<file path="config.mk">
export PLATFORM = asap7
export DESIGN_NAME = adder_tree_pipe_acc
export DESIGN_NICKNAME = d
export VERILOG_FILES = /design/src/rtl/adder_tree_pipe_acc.sv
export SDC_FILE = /design/constraint.sdc
export NUM_CORES = 1
export LEC_CHECK = 0
export ABC_AREA = 0
export ABC_CLOCK_PERIOD_IN_PS = 760
export BUFFER_PORTS_ARGS = -buffer_cell BUFx2_ASAP7_75t_R
export CAP_MARGIN = 20
export CORE_ASPECT_RATIO = 1.2
export CORE_MARGIN = 1
export CORE_UTILIZATION = 52
export CORNER = WC
export DETAILED_ROUTE_END_ITERATION = 6
export PLACE_DENSITY_LB_ADDON = 0.08
export SETUP_SLACK_MARGIN = 5.0
export SLEW_MARGIN = 20
export SYNTH_ARGS = -nofsm -noshare
export SYNTH_HDL_FRONTEND = slang
export SYNTH_SLANG_ARGS = --single-unit
</file>
<file path="constraint.sdc">
# times in ps, capacitances in fF
create_clock -name clk_i -period 760 [get_ports clk_i]
set_input_delay 76 -clock clk_i [delete_from_list [all_inputs] [get_ports clk_i]]
set_output_delay 76 -clock clk_i [all_outputs]
set_load 1 [all_outputs]
</file>
<file path="src/rtl/adder_tree_pipe_acc.sv">
// Pipelined NUM_IN-operand adder tree with optional multi-vector accumulation.
// Latency LOG2N+1 cycles; accepts one vector per cycle, no backpressure.
module adder_tree_pipe_acc #(
   parameter int NUM_IN = 8,
   parameter int IN_W   = 4,
   parameter int ACC_W  = 4,
   parameter int SIGNED = 0,
   localparam int LOG2N = $clog2(NUM_IN),
   localparam int OUT_W = IN_W + LOG2N + ACC_W
) (
   input  logic                   clk_i,
   input  logic                   reset_i,
   input  logic                   in_valid_i,
   input  logic [NUM_IN*IN_W-1:0] in_data_i,
   input  logic                   acc_mode_i,
   input  logic                   in_last_i,
   output logic                   out_valid_o,
   output logic [OUT_W-1:0]       sum_out_o,
   output logic                   out_ovf_o
);

   localparam int TW = IN_W + LOG2N;

   logic [LOG2N-1:0] vld_q, mode_q, last_q;

   always_ff @(posedge clk_i or posedge reset_i) begin
      if (reset_i) begin
         vld_q  <= '0;
         mode_q <= '0;
         last_q <= '0;
      end else begin
         vld_q  <= (vld_q << 1)  | LOG2N'(in_valid_i);
         mode_q <= (mode_q << 1) | LOG2N'(acc_mode_i);
         last_q <= (last_q << 1) | LOG2N'(in_last_i);
      end
   end

   // Level 0 is the raw operands; level j holds NUM_IN>>j sums of IN_W+j bits.
   for (genvar j = 0; j <= LOG2N; j++) begin : g_lvl
      localparam int W = IN_W + j;
      localparam int N = NUM_IN >> j;
      logic [W-1:0] node [N];
      if (j == 0) begin : g_leaf
         for (genvar k = 0; k < N; k++) begin : g_op
            assign node[k] = in_data_i[k*IN_W +: IN_W];
         end
      end else begin : g_sum
         always_ff @(posedge clk_i or posedge reset_i) begin
            if (reset_i) begin
               for (int k = 0; k < N; k++) node[k] <= '0;
            end else begin
               for (int k = 0; k < N; k++) begin
                  if (SIGNED != 0)
                     node[k] <= W'($signed(g_lvl[j-1].node[2*k])) + W'($signed(g_lvl[j-1].node[2*k+1]));
                  else
                     node[k] <= W'(g_lvl[j-1].node[2*k]) + W'(g_lvl[j-1].node[2*k+1]);
               end
            end
         end
      end
   end

   logic [TW-1:0]    tsum;
   logic [OUT_W-1:0] tsum_ext;
   logic             tv, tmode, tlast;

   assign tsum  = g_lvl[LOG2N].node[0];
   assign tv    = vld_q[LOG2N-1];
   assign tmode = mode_q[LOG2N-1];
   assign tlast = last_q[LOG2N-1];

   if (SIGNED != 0) begin : g_sx
      assign tsum_ext = OUT_W'($signed(tsum));
   end else begin : g_zx
      assign tsum_ext = OUT_W'(tsum);
   end

   logic [OUT_W-1:0] acc_q, acc_d, sum_q, sum_d;
   logic             open_q, open_d, ovf_q, ovf_d, oovf_q, oovf_d, ovld_q, ovld_d;
   logic [OUT_W:0]   add_full;
   logic             carry, sovf, wrap;

   assign add_full = {1'b0, acc_q} + {1'b0, tsum_ext};
   assign carry    = add_full[OUT_W];
   assign sovf     = (acc_q[OUT_W-1] == tsum_ext[OUT_W-1]) && (add_full[OUT_W-1] != acc_q[OUT_W-1]);
   assign wrap     = (SIGNED != 0) ? sovf : carry;

   always_comb begin
      acc_d  = acc_q;
      open_d = open_q;
      ovf_d  = ovf_q;
      sum_d  = sum_q;
      oovf_d = oovf_q;
      ovld_d = 1'b0;
      if (tv) begin
         if (!tmode) begin
            acc_d  = tsum_ext;
            open_d = 1'b0;
            ovf_d  = 1'b0;
            sum_d  = tsum_ext;
            oovf_d = 1'b0;
            ovld_d = 1'b1;
         end else begin
            if (!open_q) begin
               acc_d  = tsum_ext;
               ovf_d  = 1'b0;
               open_d = 1'b1;
            end else begin
               acc_d = add_full[OUT_W-1:0];
               ovf_d = ovf_q | wrap;
            end
            // The closing vector emits the freshly updated accumulator on the same edge.
            if (tlast) begin
               sum_d  = acc_d;
               oovf_d = ovf_d;
               ovld_d = 1'b1;
               open_d = 1'b0;
            end
         end
      end
   end

   always_ff @(posedge clk_i or posedge reset_i) begin
      if (reset_i) begin
         acc_q  <= '0;
         open_q <= 1'b0;
         ovf_q  <= 1'b0;
         sum_q  <= '0;
         oovf_q <= 1'b0;
         ovld_q <= 1'b0;
      end else begin
         acc_q  <= acc_d;
         open_q <= open_d;
         ovf_q  <= ovf_d;
         sum_q  <= sum_d;
         oovf_q <= oovf_d;
         ovld_q <= ovld_d;
      end
   end

   assign out_valid_o = ovld_q;
   assign sum_out_o   = sum_q;
   assign out_ovf_o   = oovf_q;

endmodule

</file>
==> flow_summary.ini, run 1 <==
[timing]
worstMarginPinSlew_ps = 227.3
hold_ws_ps = 14.96
fin_tns_setup_ps = 0
slew_headroom = 0.2898
max_clock_freq_ghz = 1.974
drv_slew = 0
post-route-period-util = 0.6666
fin_crit_ps = 506.6
hold_violations = 0
finalSetupViolCount = 0
fin_skew_ps = 6.869
rsz0062_at_grt = no

[clocking]
cts-htree-levels = 3
cts_buffers = 9
ctsLongestPathBuffers = 2
cts-root-buf = BUFx4
hold_buffers = 3
clk_pin_slew_worst_paths_ps = 38
cts_setup_buffers = 0
cts.sinks = 74
clock_latency_ps = 92
cts_resized = 0
cts_tree = built

[worst_setup_path]
reg2reg_slack_ps = 253
critPathBufInv = 2
cpLargestDelayFamily = buffers and inverters
reg2reg_to = sum_out_o[6]
crit-reg2reg-launch = mode_q[2]
criticalPathCategory = flop to flop
worstPathCellList = INVx1, AO21x1, INVx1, AND3x1, AOI21x1, AND3x1
slowest_delay_ps = 120
cp.required_ps = 824
cp_slowest_cell = INVx1
crit_arrival_ps = 571
critPathLaunchType = flop
worst-path-max-fanout = 15
endpoint_kind = flop
rr_worst_depth = 6

[grt]
gr-total-overflow = 0
grt_pass1_wl_um = 1478
first_global_vias = 3515
track_usage = 0.07329
grt_max_degree = 53

[route]
drtPass1Iterations = 4
initialDrtViolationCount = 128
routedWlPerCell_um = 1.456
wl_m3_um = 507
m2_length_um = 258
vias = 3374
route.m4.wl_um = 61
postRouteAntennaNets = 0
post-route-drc-count = 0
totalWireLength_um = 856
viasPerCell = 5.738

[yosys]
syn_avg_cell_area_um2 = 0.1498
synth_comb_area_leader = simple AND/OR/NAND/NOR gates
yosysWarnings = 1
synthDistinctLibCells = 37
synth-seq-cells = 74
syn_area_um2 = 57.53
synthSimpleGateAreaFrac = 0.1214
synthAdderAreaFrac = 0.1024
synth_cells = 384
synth_compound_area_frac = 0.1209
synth_xor_area_frac = 0.04739
yosysSeqAreaShare = 0.4876

[power]
vdd_drop_max_mv = 1.905
p_leak_uw = 0.5183
p_per_area_nw_per_um2 = 5521

[floorplan]
rows = 42
initial_core_util = 0.5308
pin_count = 50
core_region_area_um2 = 108.4
fp.dieArea_um2 = 156.9
die_x_um = 11.60
die_h_um = 13.52

[placed_design]
port-buffer-count = 49
hpwl_um = 680.6
dp.cells = 566
finalWeightedCongestion = 0.5471
place_area_um2 = 64.68

[final_layout]
nets = 561
layoutNonFillerInstCount = 588
diodes = 0
drive_above_1_share = 0.2679
syn_to_final_growth_pct = 16.17
fin_area_um2 = 66.83

[flow_run]
maxCapViolations = 0

[hold_path]
worst_hold_path.endpoint = g_lvl[1].node[10]
hp-class = input port to flop
hold_depth = 2
min_from = in_data_i[8]

[outcome]
outcome = finished, final reports clean
synthesized netlist by cell type:
cell type    count  area [µm²]
BUFx6f           4      0.5832
OA222x2          1      0.1750
OR4x1            9      0.9185
AOI22x1          2      0.2916
AND4x1           3      0.3062
AO32x1           8      0.9331
NAND2x1         12       1.050
XNOR2x2          7       1.123
MAJx2            6      0.7873
TIEHIx1          1     0.04374
AND5x1           1      0.1166
OA21x2           2      0.2041
OAI22x1          4      0.5832
AO21x1          11      0.9623
NOR2x1           7      0.6124
OAI21x1          4      0.4666
NOR3x1           1      0.1604
NAND3x1          2      0.3208
OA221x2          2      0.4666
OA31x2           1      0.2187
OA22x2           1      0.1458
AOI21x1          7      0.8165
BUFx2           18       1.312
AO31x2           1      0.2333
AOI221x1         2      0.4082
FAx1            25       5.103
AND3x1           9      0.7873
BUFx3            4      0.3499
AOI211x1         1      0.1750
OA211x2          5      0.5832
AO221x1          2      0.2916
OR3x1            6      0.5249
DFFASRHQNx1     74       28.05
OR2x2            5      0.4374
INVx1          106       4.636
XOR2x2          10       1.604
AND2x2          20       1.750
layout by cell type, fill, tap and decap left out, drive strengths merged, types with 5 or more instances in the layout:
master / netlist / layout
FA: 25 / 25
MAJ: 6 / 6
AO32: 8 / 8
AO21: 11 / 11
OR4: 9 / 9
OR3: 6 / 6
AND3: 9 / 9
BUF: 26 / 67
NOR2: 7 / 7
TIEHI: 1 / 74
AOI21: 7 / 7
INV: 106 / 112
XOR2: 10 / 10
AND2: 20 / 20
NAND2: 12 / 12
XNOR2: 7 / 7
DFFASRHQN: 74 / 74
OA211: 5 / 5
OR2: 5 / 5
state kept, by name, summed over array words and instances (netlist names):
name and cells:
acc_q 11, g_lvl.node 39, last_q 3, mode_q 3, open_q 1, out_ovf_o 1, out_valid_o 1, ovf_q 1
sum_out_o 11, vld_q 3
cell type report:
class | count | area [µm²]
Tie cell | 74 | 3.237
Fill cell | 604 | 41.55
Sequential cell | 74 | 28.05
Timing Repair Buffer | 57 | 4.155
Tap cell | 84 | 2.449
Multi-Input combinational cell | 177 | 22.56
Clock inverter | 6 | 0.5978
Clock buffer | 10 | 1.123
Inverter | 106 | 4.666
power by group:
group          total, µW  switching [µW]  internal, µW
logic                166            82.8          83.3
registers            143            28.5           115
clock network       59.3            34.4          24.9
through the flow:
step / setup WS (ps) / util / total power (µW)
floorplan: 281.8 / - / 301.3
global placement: 268.7 / 0.5967 / 308.5
detailed placement: 260.0 / 0.5967 / 311.8
CTS: 255.4 / 0.6146 / 370.3
global route: 236.1 / 0.6166 / 384.2
finish: 253.4 / 0.6166 / 369.0
worst reg2reg max path: stages (launching register included):
cell	delay [ps]
DFFASRHQNx1	119
INVx1	23
AO21x1	100
INVx1	124
AND3x1	54
AOI21x1	19
AND3x1	41
metal layers:
layer | vias up | share of wire | global-route usage
M4 | 30 | 0.071 | 0.02345
M1 | 1279 | - | -
M2 | 1933 | 0.30 | 0.1245
M3 | 132 | 0.59 | 0.1774
M5 | 0 | 0.034 | 0.02940
M6 | 0 | 0 | 0
M7 | - | 0 | 0
cells by family after synthesis:
kind of cell / Yosys count
other cells: 1
fa+ha+maj: 31
simple gates: 75
compound gates: 54
xor+xnor: 17
buf+inv: 132
flops: 74
worst max-delay path by stage:
stage	startpoint	cells after the start	endpoint
2_1_floorplan	g_lvl[2].node[0]	11	g_lvl[3].node[5]
5_1_grt	mode_q[2]	6	sum_out_o[6]
3_3_place_gp	mode_q[2]	6	sum_out_o[6]
3_5_place_dp	mode_q[2]	6	sum_out_o[6]
6_report	mode_q[2]	6	sum_out_o[6]
4_1_cts	mode_q[2]	6	sum_out_o[6]
Note: power is estimated with default switching activity, not from simulation.
==> run 2, diff against run 1 <==
- ABC_AREA: 0 -> 1
- ABC_CLOCK_PERIOD_IN_PS: 760 -> 491
- clock period: 760 -> 491 ps (I/O delays scaled with it)
==> run 2 against run 1 <==
Clock power grew 67%. Worst hold slack lost 8.3 ps. Core utilization grew 5.0 points. Largest power group unchanged. Worst setup slack lost 180 ps. Synthesized area shrank 4.8%. Clock-buffer cell count grew 2. Critical path type unchanged. Combinational power grew 71%. Highest routed layer unchanged. Die area shrank 4.0%. Clock skew shrank 0.78 ps.
==> flow_summary.ini, run 2 <==
[outcome]
outcome = finished, final reports clean

[power]
seqPwrFrac = 0.357
p_int_uw = 371.3
power.share.switching = 0.3762
pwr-share-comb = 0.477
p_sw_uw = 224.3
p_leak_uw = 0.5410
vdd_drop_max_mv = 4.008
clkPwrFrac = 0.166
p_per_area_nw_per_um2 = 8648

[route]
totalWireLength_um = 760
vias = 3147
post-route-drc-count = 0
viasPerCell = 5.051
initialDrtViolationCount = 55
routedWlPerCell_um = 1.220
postRouteAntennaNets = 0
drtPass1Iterations = 3

[timing]
hold_violations = 0
drv_slew = 0
fin_tns_setup_ps = 0
slew_headroom = 0.4086
fin_skew_ps = 6.090
fin_ws_ps = 68.54
finalSetupViolCount = 0
max_clock_freq_ghz = 2.367
post-route-period-util = 0.8604
fin_crit_ps = 422.5
worstMarginPinSlew_ps = 189.2
rsz0062_at_grt = no

[clocking]
clock_latency_ps = 91
clk_pin_slew_worst_paths_ps = 35
ctsLongestPathBuffers = 2
hold_buffers = 39
cts_resized = 0
cts-root-buf = BUFx4
cts_tree = built
cts.sinks = 74
cts_setup_buffers = 0
cts_buffers = 9
cts-htree-levels = 3

[yosys]
yosysTopAreaCellShare = 0.5121
synth_flop_cell = DFFASRHQNx1
synth_area_leader_cell = DFFASRHQNx1
yosysMostFrequentCell = INVx1
ys_async_sr_fraction = 1.000
synth-seq-cells = 74
netlist_top_cells_area = DFFASRHQNx1 (51%), FAx1 (9.3%), INVx1 (8.5%), AOI21x1 (6.2%), XOR2x2 (5.6%)
synth_cells = 361
synth_common_cells = INVx1 (106), DFFASRHQNx1 (74), AOI21x1 (29)
syn_avg_cell_area_um2 = 0.1517
synthDistinctLibCells = 24
yosysWarnings = 1
syn_area_um2 = 54.78
yosysSeqAreaShare = 0.5121

[floorplan]
fp.dieArea_um2 = 150.6
die_x_um = 11.37
initial_core_util = 0.5297
rows = 41
pin_count = 50
core_region_area_um2 = 103.4
die_h_um = 13.24

[worst_setup_path]
cp.required_ps = 555
crit_arrival_ps = 486
rr_worst_depth = 9
criticalPathCategory = flop to flop
cp.depth = 9
cpLargestDelayFamily = adder cells
slowest_delay_ps = 98
worstPathCellList = NOR2x1, FAx1, INVx1, FAx1, INVx1, FAx1, INVx1, FAx1, INVx1
endpoint_kind = flop
worst-path-max-fanout = 2
reg2reg_slack_ps = 69
cp_slowest_cell = DFFASRHQNx1
critPathLaunchType = flop
critPathBufInv = 4
crit-reg2reg-launch = g_lvl[1].node[5]
reg2reg_to = g_lvl[2].node[4]

[hold_path]
hold_depth = 3
worst_hold_path.endpoint = g_lvl[1].node[14]
hp-class = input port to flop
min_from = in_data_i[15]

[grt]
first_global_vias = 3325
gr-total-overflow = 0
track_usage = 0.07002
grt_pass1_wl_um = 1353
grt_max_degree = 40

[final_layout]
largest_reg_flops = 39
drive_above_1_share = 0.3253
diodes = 0
fin_area_um2 = 68.92
final_util = 0.6664
final_cell_mix = INVx1 (105), BUFx2 (95), DFFASRHQNx1 (74), TIEHIx1 (74), AOI21x1 (29)
nets = 598
max_flop_register = g_lvl.node
syn_to_final_growth_pct = 25.82
final_common_cell = INVx1

[placed_design]
finalWeightedCongestion = 0.5463
place_area_um2 = 63.89
hpwl_um = 588.3
place_ws_ps = 65.33
port-buffer-count = 49

[flow_run]
maxCapViolations = 0
-- run 2: cell families after synthesis --
family                   after synthesis  share of synthesized area
AND/OR/NAND/NOR                       68                     0.1150
AO/OA/AOI/OAI                         56                     0.1147
buffers and inverters                113                    0.09449
flip-flops                            74                     0.5121
XOR/XNOR                              23                    0.06734
other                                  1                  0.0007985
adder cells (fa/ha/maj)               26                    0.09555
-- run 2: area by class of cell --
class / instances / area [µm²]
clock buffer: 12 / 1.531
clock inverter: 4 / 0.3645
fill: 562 / 34.50
inverter: 108 / 4.797
multi-input combinational: 173 / 21.51
sequential: 74 / 28.05
tap: 82 / 2.391
tie: 74 / 3.237
timing repair buffer: 96 / 7.042
-- run 2: tightest hold or removal path, stage by stage --
cell	delay, ps
BUFx2	26
FAx1	29
INVx1	17
-- run 2: metal layers --
metal	part of all wire	global-route usage	wire, µm
M2	0.29	0.1166	221
M3	0.60	0.1649	458
M4	0.067	0.02910	51
M5	0.038	0.02817	29
M6	0	0	0
M7	0	0	0
-- run 2: through the flow --
| step | instances | hold WS (ps) | total power, µW |
|---|---|---|---|
| final | 623 | 6.635 | 596.0 |
| after global routing | 623 | 1.901 | 622.5 |
| after CTS | 619 | 2.681 | 599.3 |
| after detailed placement | 564 | 56.04 | 495.0 |
| after global placement | 564 | 55.86 | 490.5 |
| after floorplan | 434 | 30.24 | 460.3 |
-- run 2: power groups by stage --
stage          Combinational [µW]  Sequential, µW  Clock, µW
6_report                      284             213       98.9
5_1_grt                       302             216        105
4_1_cts                       286             213        100
3_5_place_dp                  278             217          0
3_3_place_gp                  275             216          0
2_1_floorplan                 247             213          0
-- run 2: worst max path at each step --
stage	end	slack, ps	startpoint
5_1_grt	g_lvl[3].node[5]	39	g_lvl[2].node[0]
4_1_cts	g_lvl[3].node[5]	65	g_lvl[2].node[0]
6_report	g_lvl[2].node[4]	69	g_lvl[1].node[5]
2_1_floorplan	g_lvl[3].node[5]	57	g_lvl[2].node[0]
3_3_place_gp	g_lvl[3].node[5]	76	g_lvl[2].node[0]
3_5_place_dp	g_lvl[2].node[4]	65	g_lvl[1].node[0]
==> run 3, diff against run 2 <==
- CORE_UTILIZATION: 52 -> 55
==> run 3 against run 2 <==
Clock-buffer cell count is 1 higher. Core utilization is 3.3 points higher. Cell count is 0.96% lower. Sequential cell count did not move. Sequential share of layout area grew 0.24 points.
==> flow_summary.ini, run 3 (synthesized netlist as in run 2, its figures left out) <==
[outcome]
outcome = finished, final reports clean

[clocking]
cts.sinks = 74
cts_tree = built
clock_latency_ps = 91
cts-htree-levels = 3
cts-root-buf = BUFx4
ctsLongestPathBuffers = 2
cts_resized = 0
clk_pin_slew_worst_paths_ps = 33
cts_buffers = 9

[hold_path]
hp-class = input port to flop

[route]
routedWlPerCell_um = 1.251
totalWireLength_um = 772
postRouteAntennaNets = 0
drtPass1Iterations = 2
initialDrtViolationCount = 46
viasPerCell = 5.117
post-route-drc-count = 0
vias = 3157

[floorplan]
fp.dieArea_um2 = 143.7
die_x_um = 11.11
die_h_um = 12.93
rows = 40
pin_count = 50
initial_core_util = 0.5591
core_region_area_um2 = 97.98

[grt]
first_global_vias = 3357
grt_pass1_wl_um = 1425
grt_max_degree = 43
globalRoute.busiestLayer = M3
use_m4 = 0.03094
m2_usage = 0.1295
grt_use_m3 = 0.1854
gr-total-overflow = 0
track_usage = 0.07666

[timing]
slew_headroom = 0.5609
drv_slew = 0
fin_tns_setup_ps = 0
fin_skew_ps = 5.845
post-route-period-util = 0.8663
hold_violations = 0
rsz0062_at_grt = no
fin_ws_ps = 65.62
finalSetupViolCount = 0
hold_ws_ps = 7.910
max_clock_freq_ghz = 2.351
fin_crit_ps = 425.4
worstMarginPinSlew_ps = 140.5

[final_layout]
nets = 594
final_common_cell = INVx1
largest_reg_flops = 39
syn_to_final_growth_pct = 25.07
fin_area_um2 = 68.51
max_flop_register = g_lvl.node
final_util = 0.6993
drive_above_1_share = 0.3203
final_cell_mix = INVx1 (105), BUFx2 (91), DFFASRHQNx1 (74), TIEHIx1 (74), AOI21x1 (29)
diodes = 0

[flow_run]
maxCapViolations = 0

[power]
vdd_drop_max_mv = 3.361
p_sw_uw = 223.0
pwr-share-comb = 0.481
p_leak_uw = 0.5353
clkPwrFrac = 0.159
p_per_area_nw_per_um2 = 8643
power.share.switching = 0.3766
p_int_uw = 368.6
seqPwrFrac = 0.359

[worst_setup_path]
critPathBufInv = 3
crit_arrival_ps = 488
endpoint_kind = flop
worstPathCellList = OR2x2, OA21x2, OAI22x1, FAx1, INVx1, FAx1, INVx1, FAx1, INVx1
cp_slowest_cell = DFFASRHQNx1
cpLargestDelayFamily = adder cells
criticalPathCategory = flop to flop
cp.required_ps = 553
slowest_delay_ps = 100
critPathLaunchType = flop
worst-path-max-fanout = 2

[placed_design]
place_ws_ps = 62.96
finalWeightedCongestion = 0.5691
hpwl_um = 597.5
port-buffer-count = 49
place_area_um2 = 63.88
run 3: cell types whose count changed in the layout (fill, tap and decap cells not counted), moves of 2 or more:
cell    delta
BUFx2      -4
INVx4      -2
BUFx8      +2
BUFx10     -2
run 3: final timing paths:
kind,startpoint,end,slack [ps],cells after the start
max,g_lvl[2].node[0],g_lvl[3].node[5],66,9
min,in_data_i[7],g_lvl[1].node[19],8,3
max reg2reg,g_lvl[2].node[0],g_lvl[3].node[5],66,9
min reg2reg,last_q[1],last_q[2],62,1
max in group asynchronous,reset_i,sum_out_o[8],346,4
min in group asynchronous,reset_i,g_lvl[1].node[16],12,3
run 3: power by group through the flow:
stage | registers [µW] | logic [µW] | clock network, µW
floorplan | 213 | 247 | 0
finish | 213 | 285 | 94.2
CTS | 213 | 287 | 95.2
global placement | 215 | 275 | 0
detailed placement | 216 | 279 | 0
global route | 216 | 303 | 100
run 3: cell type report:
| class | count | area [µm²] |
|---|---|---|
| fillers | 503 | 29.47 |
| flip-flops and latches | 74 | 28.05 |
| multi-input cells | 173 | 21.51 |
| repair buffers | 92 | 6.794 |
| inverters | 108 | 4.797 |
| tie cells | 74 | 3.237 |
| well taps | 80 | 2.333 |
| clock buffers | 13 | 1.545 |
| clock inverters | 3 | 0.2479 |
run 3: repair_timing:
item | in CTS | in global routing
setup buffers | 0 | 0
hold buffers | 38 | 1
endpoints found under the hold margin | 51 | 1
run 3: per-stage QoR:
stage	cells	total power, µW
after floorplan	434	460.3
after global placement	562	489.9
after detailed placement	562	495.2
after CTS	616	594.9
after global routing	617	618.6
final	617	592.2
run 3: worst reg2reg max path, stage by stage, from the launching register on:
cell         delay (ps)
DFFASRHQNx1         100
OR2x2                49
OA21x2               30
OAI22x1              27
FAx1                 34
INVx1                26
FAx1                 28
INVx1                25
FAx1                 61
INVx1                19
run 3: per-layer routing:
| metal | wire, µm | part of all wire |
|---|---|---|
| M7 | 0 | 0 |
| M6 | 0 | 0 |
| M5 | 19 | 0.025 |
| M4 | 60 | 0.078 |
| M3 | 464 | 0.60 |
| M2 | 227 | 0.29 |
